===== config.mk =====
export PLATFORM = ihp-sg13g2
export DESIGN_NAME = wishbone_arbiter
export DESIGN_NICKNAME = d
export VERILOG_FILES = /design/src/rtl/levenshtein_pkg.sv /design/src/rtl/arbiter_watchdog.sv /design/src/rtl/wishbone_arbiter.sv
export SDC_FILE = /design/constraint.sdc
export NUM_CORES = 1
export LEC_CHECK = 0
export BUFFER_PORTS_ARGS = -buffer_cell sg13g2_buf_1
export CAP_MARGIN = 15
export CELL_PAD_IN_SITES_DETAIL_PLACEMENT = 0
export CELL_PAD_IN_SITES_GLOBAL_PLACEMENT = 1
export CORE_MARGIN = 20
export CORE_UTILIZATION = 17
export CTS_CLUSTER_SIZE = 4
export DETAILED_ROUTE_END_ITERATION = 10
export GPL_ROUTABILITY_DRIVEN = 0
export HOLD_SLACK_MARGIN = 0.1
export PLACE_DENSITY = 0.9
export SLEW_MARGIN = 15
export SYNTH_ARGS = -nofsm -noshare
export SYNTH_HDL_FRONTEND = slang
export SYNTH_SLANG_ARGS = --single-unit

===== constraint.sdc =====
create_clock -name clk_i -period 0.99 [get_ports clk_i]
set_input_delay 0.198 -clock clk_i [delete_from_list [all_inputs] [get_ports clk_i]]
set_output_delay 0.198 -clock clk_i [all_outputs]
set_load 0.1 [all_outputs]

===== src/rtl/levenshtein_pkg.sv =====
// Shared types and constants for the Levenshtein search system's Wishbone fabric.
// Holds the arbiter state encoding and the round-robin pick function.
package levenshtein_pkg;

    typedef enum logic [1:0] {
        IDLE = 2'd0,
        GNT0 = 2'd1,
        GNT1 = 2'd2
    } arb_state_t;

    localparam int   WB_DATA_WIDTH = 8;
    localparam logic MST_HOST      = 1'b0;
    localparam logic MST_ENGINE    = 1'b1;

    // On a tie the master that did not own the bus last wins.
    function automatic arb_state_t arbitrate(input logic req0, input logic req1, input logic last);
        arb_state_t pick;
        if (req0 && req1) begin
            pick = (last == MST_HOST) ? GNT1 : GNT0;
        end else if (req0) begin
            pick = GNT0;
        end else if (req1) begin
            pick = GNT1;
        end else begin
            pick = IDLE;
        end
        return pick;
    endfunction

endpackage


===== src/rtl/arbiter_watchdog.sv =====
// Stall watchdog for the Wishbone arbiter: counts consecutive stalled strobe cycles
// and flags expiry combinationally in the cycle the limit is reached.
module arbiter_watchdog #(
    parameter int TIMEOUT_CYCLES = 255
) (
    input  logic clk_i,
    input  logic rst_ni,
    input  logic stall_i,
    input  logic clr_i,
    output logic expire_o
);

    localparam logic [7:0] LIMIT = 8'(TIMEOUT_CYCLES - 1);

    logic [7:0] cnt_q;
    logic [7:0] cnt_d;

    // cnt_q holds the number of stalled cycles before the current one.
    assign expire_o = stall_i && (cnt_q == LIMIT);

    // Next count: cleared on grant change or any non-stalled cycle.
    always_comb begin
        cnt_d = cnt_q;
        if (clr_i) begin
            cnt_d = 8'd0;
        end else if (stall_i) begin
            cnt_d = cnt_q + 8'd1;
        end else begin
            cnt_d = 8'd0;
        end
    end

    // Counter register with synchronous active-low reset.
    always_ff @(posedge clk_i) begin
        if (!rst_ni) begin
            cnt_q <= 8'd0;
        end else begin
            cnt_q <= cnt_d;
        end
    end

endmodule


===== src/rtl/wishbone_arbiter.sv =====
// Two-master round-robin Wishbone arbiter (host loader / search engine) onto one slave.
// Optional stall watchdog compiled in with the macro WB_ARBITER_TIMEOUT_EN.
module wishbone_arbiter
    import levenshtein_pkg::*;
#(
    parameter int ADDR_WIDTH     = 24,
    parameter int TIMEOUT_CYCLES = 255
) (
    input  logic                     clk_i,
    input  logic                     rst_ni,
    input  logic                     m0_cyc_i,
    input  logic                     m0_stb_i,
    input  logic                     m0_we_i,
    input  logic [ADDR_WIDTH-1:0]    m0_adr_i,
    input  logic [WB_DATA_WIDTH-1:0] m0_dat_i,
    output logic                     m0_ack_o,
    output logic                     m0_err_o,
    output logic                     m0_rty_o,
    output logic [WB_DATA_WIDTH-1:0] m0_dat_o,
    input  logic                     m1_cyc_i,
    input  logic                     m1_stb_i,
    input  logic                     m1_we_i,
    input  logic [ADDR_WIDTH-1:0]    m1_adr_i,
    input  logic [WB_DATA_WIDTH-1:0] m1_dat_i,
    output logic                     m1_ack_o,
    output logic                     m1_err_o,
    output logic                     m1_rty_o,
    output logic [WB_DATA_WIDTH-1:0] m1_dat_o,
    output logic                     s_cyc_o,
    output logic                     s_stb_o,
    output logic                     s_we_o,
    output logic [ADDR_WIDTH-1:0]    s_adr_o,
    output logic [WB_DATA_WIDTH-1:0] s_dat_o,
    input  logic                     s_ack_i,
    input  logic                     s_err_i,
    input  logic                     s_rty_i,
    input  logic [WB_DATA_WIDTH-1:0] s_dat_i,
    output logic [1:0]               gnt_o
);

    arb_state_t state_q, state_d;
    logic       last_q, last_d;
    logic       expire_s;
    logic       g_cyc_s, g_stb_s, g_we_s;
    logic [ADDR_WIDTH-1:0]    g_adr_s;
    logic [WB_DATA_WIDTH-1:0] g_dat_s;
    logic       term_s, gnt0_s, gnt1_s;

    assign gnt0_s = (state_q == GNT0);
    assign gnt1_s = (state_q == GNT1);
    assign term_s = s_ack_i | s_err_i | s_rty_i;

    // Mux the granted master's request onto the slave side; IDLE drives zeros.
    always_comb begin
        g_cyc_s = 1'b0;
        g_stb_s = 1'b0;
        g_we_s  = 1'b0;
        g_adr_s = '0;
        g_dat_s = '0;
        case (state_q)
            GNT0: begin
                g_cyc_s = m0_cyc_i;
                g_stb_s = m0_stb_i;
                g_we_s  = m0_we_i;
                g_adr_s = m0_adr_i;
                g_dat_s = m0_dat_i;
            end
            GNT1: begin
                g_cyc_s = m1_cyc_i;
                g_stb_s = m1_stb_i;
                g_we_s  = m1_we_i;
                g_adr_s = m1_adr_i;
                g_dat_s = m1_dat_i;
            end
            default: begin
                g_cyc_s = 1'b0;
            end
        endcase
    end

`ifdef WB_ARBITER_TIMEOUT_EN
    logic stall_s, grant_chg_s;
    assign stall_s     = g_stb_s & ~term_s;
    assign grant_chg_s = (state_d != state_q);

    arbiter_watchdog #(
        .TIMEOUT_CYCLES(TIMEOUT_CYCLES)
    ) u_watchdog (
        .clk_i   (clk_i),
        .rst_ni  (rst_ni),
        .stall_i (stall_s),
        .clr_i   (grant_chg_s),
        .expire_o(expire_s)
    );
`else
    logic unused_timeout_s;
    assign unused_timeout_s = ^8'(TIMEOUT_CYCLES);
    assign expire_s         = 1'b0;
`endif

    // An expiring cycle is withdrawn from the slave and errored back to the master.
    assign s_cyc_o = g_cyc_s & ~expire_s;
    assign s_stb_o = g_stb_s & ~expire_s;
    assign s_we_o  = g_we_s;
    assign s_adr_o = g_adr_s;
    assign s_dat_o = g_dat_s;

    assign m0_ack_o = gnt0_s & m0_cyc_i & s_ack_i;
    assign m0_err_o = gnt0_s & m0_cyc_i & (s_err_i | expire_s);
    assign m0_rty_o = gnt0_s & m0_cyc_i & s_rty_i;
    assign m1_ack_o = gnt1_s & m1_cyc_i & s_ack_i;
    assign m1_err_o = gnt1_s & m1_cyc_i & (s_err_i | expire_s);
    assign m1_rty_o = gnt1_s & m1_cyc_i & s_rty_i;
    assign m0_dat_o = s_dat_i;
    assign m1_dat_o = s_dat_i;
    assign gnt_o    = {gnt1_s, gnt0_s};

    // Grant FSM: hold while the owner keeps cyc, re-arbitrate on the edge it drops.
    always_comb begin
        state_d = state_q;
        case (state_q)
            IDLE: state_d = arbitrate(m0_cyc_i, m1_cyc_i, last_q);
            GNT0: begin
                if (expire_s) begin
                    state_d = IDLE;
                end else if (m0_cyc_i) begin
                    state_d = GNT0;
                end else begin
                    state_d = arbitrate(1'b0, m1_cyc_i, last_q);
                end
            end
            GNT1: begin
                if (expire_s) begin
                    state_d = IDLE;
                end else if (m1_cyc_i) begin
                    state_d = GNT1;
                end else begin
                    state_d = arbitrate(m0_cyc_i, 1'b0, last_q);
                end
            end
            default: state_d = IDLE;
        endcase
    end

    // Remember the most recently granted master for tie-breaking.
    always_comb begin
        last_d = last_q;
        if ((state_d == GNT0) && (state_q != GNT0)) begin
            last_d = MST_HOST;
        end else if ((state_d == GNT1) && (state_q != GNT1)) begin
            last_d = MST_ENGINE;
        end else begin
            last_d = last_q;
        end
    end

    // State registers; reset favours the host on the first tie.
    always_ff @(posedge clk_i) begin
        if (!rst_ni) begin
            state_q <= IDLE;
            last_q  <= MST_ENGINE;
        end else begin
            state_q <= state_d;
            last_q  <= last_d;
        end
    end

endmodule

==> results of run 1 <==
==> critical path: stages (launching register included) <==
cell	delay, ns
dfrbpq_2	0.18
buf_2	0.07
nor2b_2	0.08
buf_8	0.12
buf_8	0.08
a22oi_1	0.08
inv_2	0.06
buf_16	0.09
==> power breakdown <==
group	internal (mW)	total, mW	switching (mW)
clock network	0.113	0.155	0.0421
registers	0.174	0.178	0.00451
logic	0.464	1.05	0.590
total	0.751	1.39	0.636
==> kinds of logic (layout without fill, tap and decap cells) <==
family	count (synthesis)	in the layout	synth area share [%]
compound gates	40	40	33.8
simple gates	17	17	12.8
buf+inv	63	182	41.2
other cells	1	3	0.575
flops	3	3	11.6
==> per-layer routing <==
layer   share of wire (%)  global-route usage [%]
Metal5                  0                       0
Metal4               0.72                  0.0300
Metal3                 48                    8.17
Metal2                 51                    12.3
==> through the flow <==
stage	setup TNS, ns	hold WS, ns	cell area, um^2	instances	setup WS [ns]
after global placement	-0.0191	0.346	2760	232	-0.00406
after detailed placement	-1.67	0.342	2770	234	-0.144
after global routing	-7.42	0.241	3400	245	-0.208
after CTS	-4.98	0.222	3080	243	-0.141
after floorplan	-0.253	0.277	1350	126	-0.0843
final	-4.84	0.225	3400	245	-0.141
==> sequential cells by signal, summed over array words and instances, names as in the netlist <==
signal,flops
state_q,2
last_q,1
==> area by class of cell <==
cell class                      count  area, um^2
Tie cell                            3        21.8
Clock inverter                      1        5.44
Timing Repair Buffer              141        2320
Clock buffer                        3        43.5
Sequential cell                     3         151
Inverter                           37         263
Multi-Input combinational cell     57         597
Fill cell                         401        3740
==> layout by cell type, fill, tap and decap left out, drive strengths merged <==
cell type,synthesis,final
nor2b,2,2
inv,37,38
and2,8,8
tiehi,1,3
a21oi,3,3
a22oi,36,36
or2,2,2
dfrbpq,3,3
buf,26,144
o21ai,1,1
nand2b,1,1
nand2,2,2
nor2,1,1
nand3,1,1
==> final timing paths <==
kind	slack, ns	cells past startpoint	startpoint	endpoint
setup / recovery	-0.14	7	state_q[1]$_SDFF_PN0_	s_adr_o[1]
hold / removal	0.22	2	rst_ni	last_q$_SDFFE_PN1P_
setup reg to reg	0.35	4	state_q[1]$_SDFF_PN0_	last_q$_SDFFE_PN1P_
hold reg to reg	0.35	2	last_q$_SDFFE_PN1P_	last_q$_SDFFE_PN1P_
==> timing repair <==
item	4_1_cts	5_1_grt
setup endpoints to repair	43	43
resized for setup	23	22
setup buffers	7	2
hold buffers	0	0
pin swaps	8	10
==> impl_metrics.yaml, run 1 <==
power:
  powerDensity_nw_per_um2: 408
  p_leak_nw: 293
  power_mw: 1.39
  vdd_drop_max_mv: 3.79
synth:
  yosys_area_um2: 1260
  yosys-top-cells-count: "inv_1, a22oi_1, buf_1, buf_8, and2_1"
  synth_cell_types: 16
  yosys_warnings: 1
  synthCells: 124
  seq_area_frac_synth_pct: 11.6
  avgSynthCellArea_um2: 10.2
  synth.largest_area_cell: "a22oi_1"
  syn_area_um2: 1260
  synth.most_common_cell: "inv_1"
  synth_top_area_share_pct: 30.9
  synthTopCellsByArea: "a22oi_1, inv_1, buf_8"
  ys.flop_type: "dfrbpq_1"
  synth-seq-cells: 3
cells_and_area:
  fin_nets: 329
  antenna_cells: 0
  utilization_pct: 47.6
  syn_to_final_growth_pct: 169
  drive_above_1_share_pct: 45.7
sta:
  post-route-period-util_pct: 114
  drv_fanout: 0
  max_freq_ghz: 0.884
  setup_viol: 42
  period_needed_ns: 1.13
  slew_viol_final: 0
  hold_viol: 0
  rsz0062_at_grt: "yes"
  setup_ws_ns: -0.141
  tightestPinTransition_ns: 0.117
  maxSlewHeadroom_pct: 95.3
  fin_skew_ns: 0.00281
global_routing:
  overflow: 0
  first_global_vias: 1219
  antenna_found_initial: 0
  grt_pass1_wl_um: 8600
  grt_max_degree: 9
  grt_use_total_pct: 4.99
flow_run:
  drv_cap: 0
outcome:
  outcome: "finished, violations left"
  violations: "negative setup slack"
die:
  dieWidth_um: 126
  ios: 142
  start_util_pct: 17.7
  core_um2: 7150
  die_y_um: 126
  dieArea_um2: 15900
  num_rows: 22
  nWellTaps: 0
clocking:
  cts_root_buffer: "buf_4"
  clk_latency_ns: 0.15
  cts_tree: "done"
  clkTransAtPathRegs_ns: 0.03
  cts_buffers: 3
  clock-sinks: 3
  cts_buffer_depth: 2
  htreeDepth: 1
route:
  ant_nets: 0
  dr_wl_metal3_um: 3160
  drtPass1Iterations: 4
  routed_wl_um: 6530
  drtIter0Drc: 54
  drc: 0
  wl_metal4_um: 47
  wl_per_cell_um: 26.6
  vias_per_cell: 4.72
  vias: 1156
  wl_metal2_um: 3320
critical_path:
  required_ns: 0.79
  path_max_fanout: 7
  worstPathArrival_ns: 0.93
  path_class: "flop to primary output"
  startpoint_type: "flop"
  end_kind: "primary output"
hold_path:
  min_path_type: "primary input to flop"
placement:
  port_buffers: 117
  hpwl_um: 5580
(Power assumes the default switching activity.)
==> run 2, diff against run 1 <==
Settings changed: PLACE_DENSITY 0.9 to 0.82, REMOVE_ABC_BUFFERS set to 1.
==> run 2 against run 1 <==
Net effect:
- clock skew grew 0.0020 ns
- non-clock buffer count shrank 1
- critical path depth shrank 2
- die area is the same
- core utilization shrank 3.7 points
- final area shrank 7.8%
- setup slack lost 0.0099 ns
- wire length shrank 2.3%
- worst hold slack lost 0.0025 ns
- the run still ends with negative setup slack unresolved
- register-to-register slack lost 0.06 ns
- sequential cell count is the same
- clock power grew 5%
==> impl_metrics.yaml, run 2 (synthesis gave the netlist of run 1 again) <==
flow_run:
  drv_cap: 0
critical_path:
  worstRegToRegCells: 5
  rr_endpoint: "last_q$_SDFFE_PN1P_"
  ff2ff_setup_slack_ns: 0.29
  worstPathArrival_ns: 0.94
  required_ns: 0.79
  path_class: "flop to primary output"
  critPathLaunch: "state_q[1]$_SDFF_PN0_"
  rr_startpoint: "state_q[1]$_SDFF_PN0_"
  end_kind: "primary output"
  path_max_fanout: 5
  startpoint_type: "flop"
die:
  start_util_pct: 17.7
  die_y_um: 126
  nWellTaps: 0
  core_um2: 7150
  num_rows: 22
  dieArea_um2: 15900
  ios: 142
  dieWidth_um: 126
route:
  vias: 1123
  drtIter0Drc: 58
  wl_per_cell_um: 26.2
  vias_per_cell: 4.60
  routed_wl_um: 6380
  drtPass1Iterations: 4
  drc: 0
  ant_nets: 0
global_routing:
  grt_max_degree: 9
  first_global_vias: 1204
  overflow: 0
  grt_pass1_wl_um: 9010
  antenna_found_initial: 0
  grt_use_total_pct: 5.29
placement:
  port_buffers: 117
  dp_cells: 233
  hpwl_um: 5700
clocking:
  cts_buffers: 3
  cts_root_buffer: "buf_4"
  clk_latency_ns: 0.16
  clkTransAtPathRegs_ns: 0.03
  clock-sinks: 3
  hold_buffers: 0
  htreeDepth: 1
  cts_buffer_depth: 2
  cts_tree: "done"
power:
  p_leak_nw: 295
  vdd_drop_max_mv: 3.57
  powerDensity_nw_per_um2: 420
  power_mw: 1.32
sta:
  setup_ws_ns: -0.151
  drv_fanout: 0
  slew_viol_final: 0
  fin_skew_ns: 0.00477
  tightestPinTransition_ns: 0.105
  post-route-period-util_pct: 115
  setup-tns-final_ns: -5.19
  maxSlewHeadroom_pct: 95.8
  max_freq_ghz: 0.876
  hold_slack_ns: 0.222
  hold_viol: 0
  setup_viol: 43
  period_needed_ns: 1.14
  rsz0062_at_grt: "yes"
outcome:
  outcome: "finished, violations left"
  violations: "negative setup slack"
hold_path:
  hold-path-endpoint: "last_q$_SDFFE_PN1P_"
  min_path_type: "primary input to flop"
  min_path_cells: 2
  worstHoldStart: "rst_ni"
cells_and_area:
  utilization_pct: 43.9
  top_register: "state_q"
  drive_above_1_share_pct: 28.7
  largest_register_ffs: 2
  largestRegisters: "state_q (2), last_q (1)"
  syn_to_final_growth_pct: 148
  fin_nets: 328
  antenna_cells: 0
  fin_cells: 244
  layout_commonest_cell: "buf_1"
  layout_common_cells: "buf_1, buf_8, inv_1"
-- run 2: cell types whose count changed in the layout (fill, tap and decap cells not counted), sizes merged --
| cell | previous run | this run |
|---|---|---|
| buf | 144 | 143 |
-- run 2: how the worst max path moves through the flow --
stage	to	slack, ns	depth (start not counted)
global route	m1_rty_o	-0.22	5
global placement	s_adr_o[7]	0.01	5
CTS	s_adr_o[6]	-0.16	6
detailed placement	s_adr_o[16]	-0.36	7
finish	m1_rty_o	-0.15	5
floorplan	m0_ack_o	-0.78	3
-- run 2: layer usage --
metal / routed length, um / GRT usage, %
Metal5: 0 / 0
Metal4: 28 / 0
Metal2: 3510 / 13.6
Metal3: 2840 / 8.24
-- run 2: power by group --
part	total [mW]	switching, mW	internal [mW]
clock	0.162	0.0486	0.113
combinational	0.976	0.567	0.410
sequential	0.177	0.00438	0.173
-- run 2: through the flow --
step           instance area (um^2)  worst slack, ns
3_5_place_dp                   2710           -0.356
2_1_floorplan                   960           -0.782
3_3_place_gp                   2700           0.0145
6_report                       3140           -0.151
4_1_cts                        3030           -0.158
5_1_grt                        3140           -0.224
-- run 2: critical path: stages (launching register included) --
cell and delay (ns):
dfrbpq_1 0.18, nor2b_2 0.15, buf_8 0.11, and2_2 0.12, and2_1 0.11, buf_8 0.11
-- run 2: repair_timing --
| item | CTS | global route |
|---|---|---|
| pin swaps | 20 | 13 |
| gates resized for setup | 22 | 11 |
| setup buffers | 5 | 4 |
| endpoints found under the setup margin | 43 | 43 |
-- run 2: final cells by class --
cell class | instances | area, um^2
inverter | 37 | 203
clock buffer | 3 | 43.5
timing repair buffer | 140 | 2120
multi-input combinational | 57 | 591
sequential | 3 | 149
tie | 3 | 21.8
fill | 447 | 4010
clock inverter | 1 | 5.44
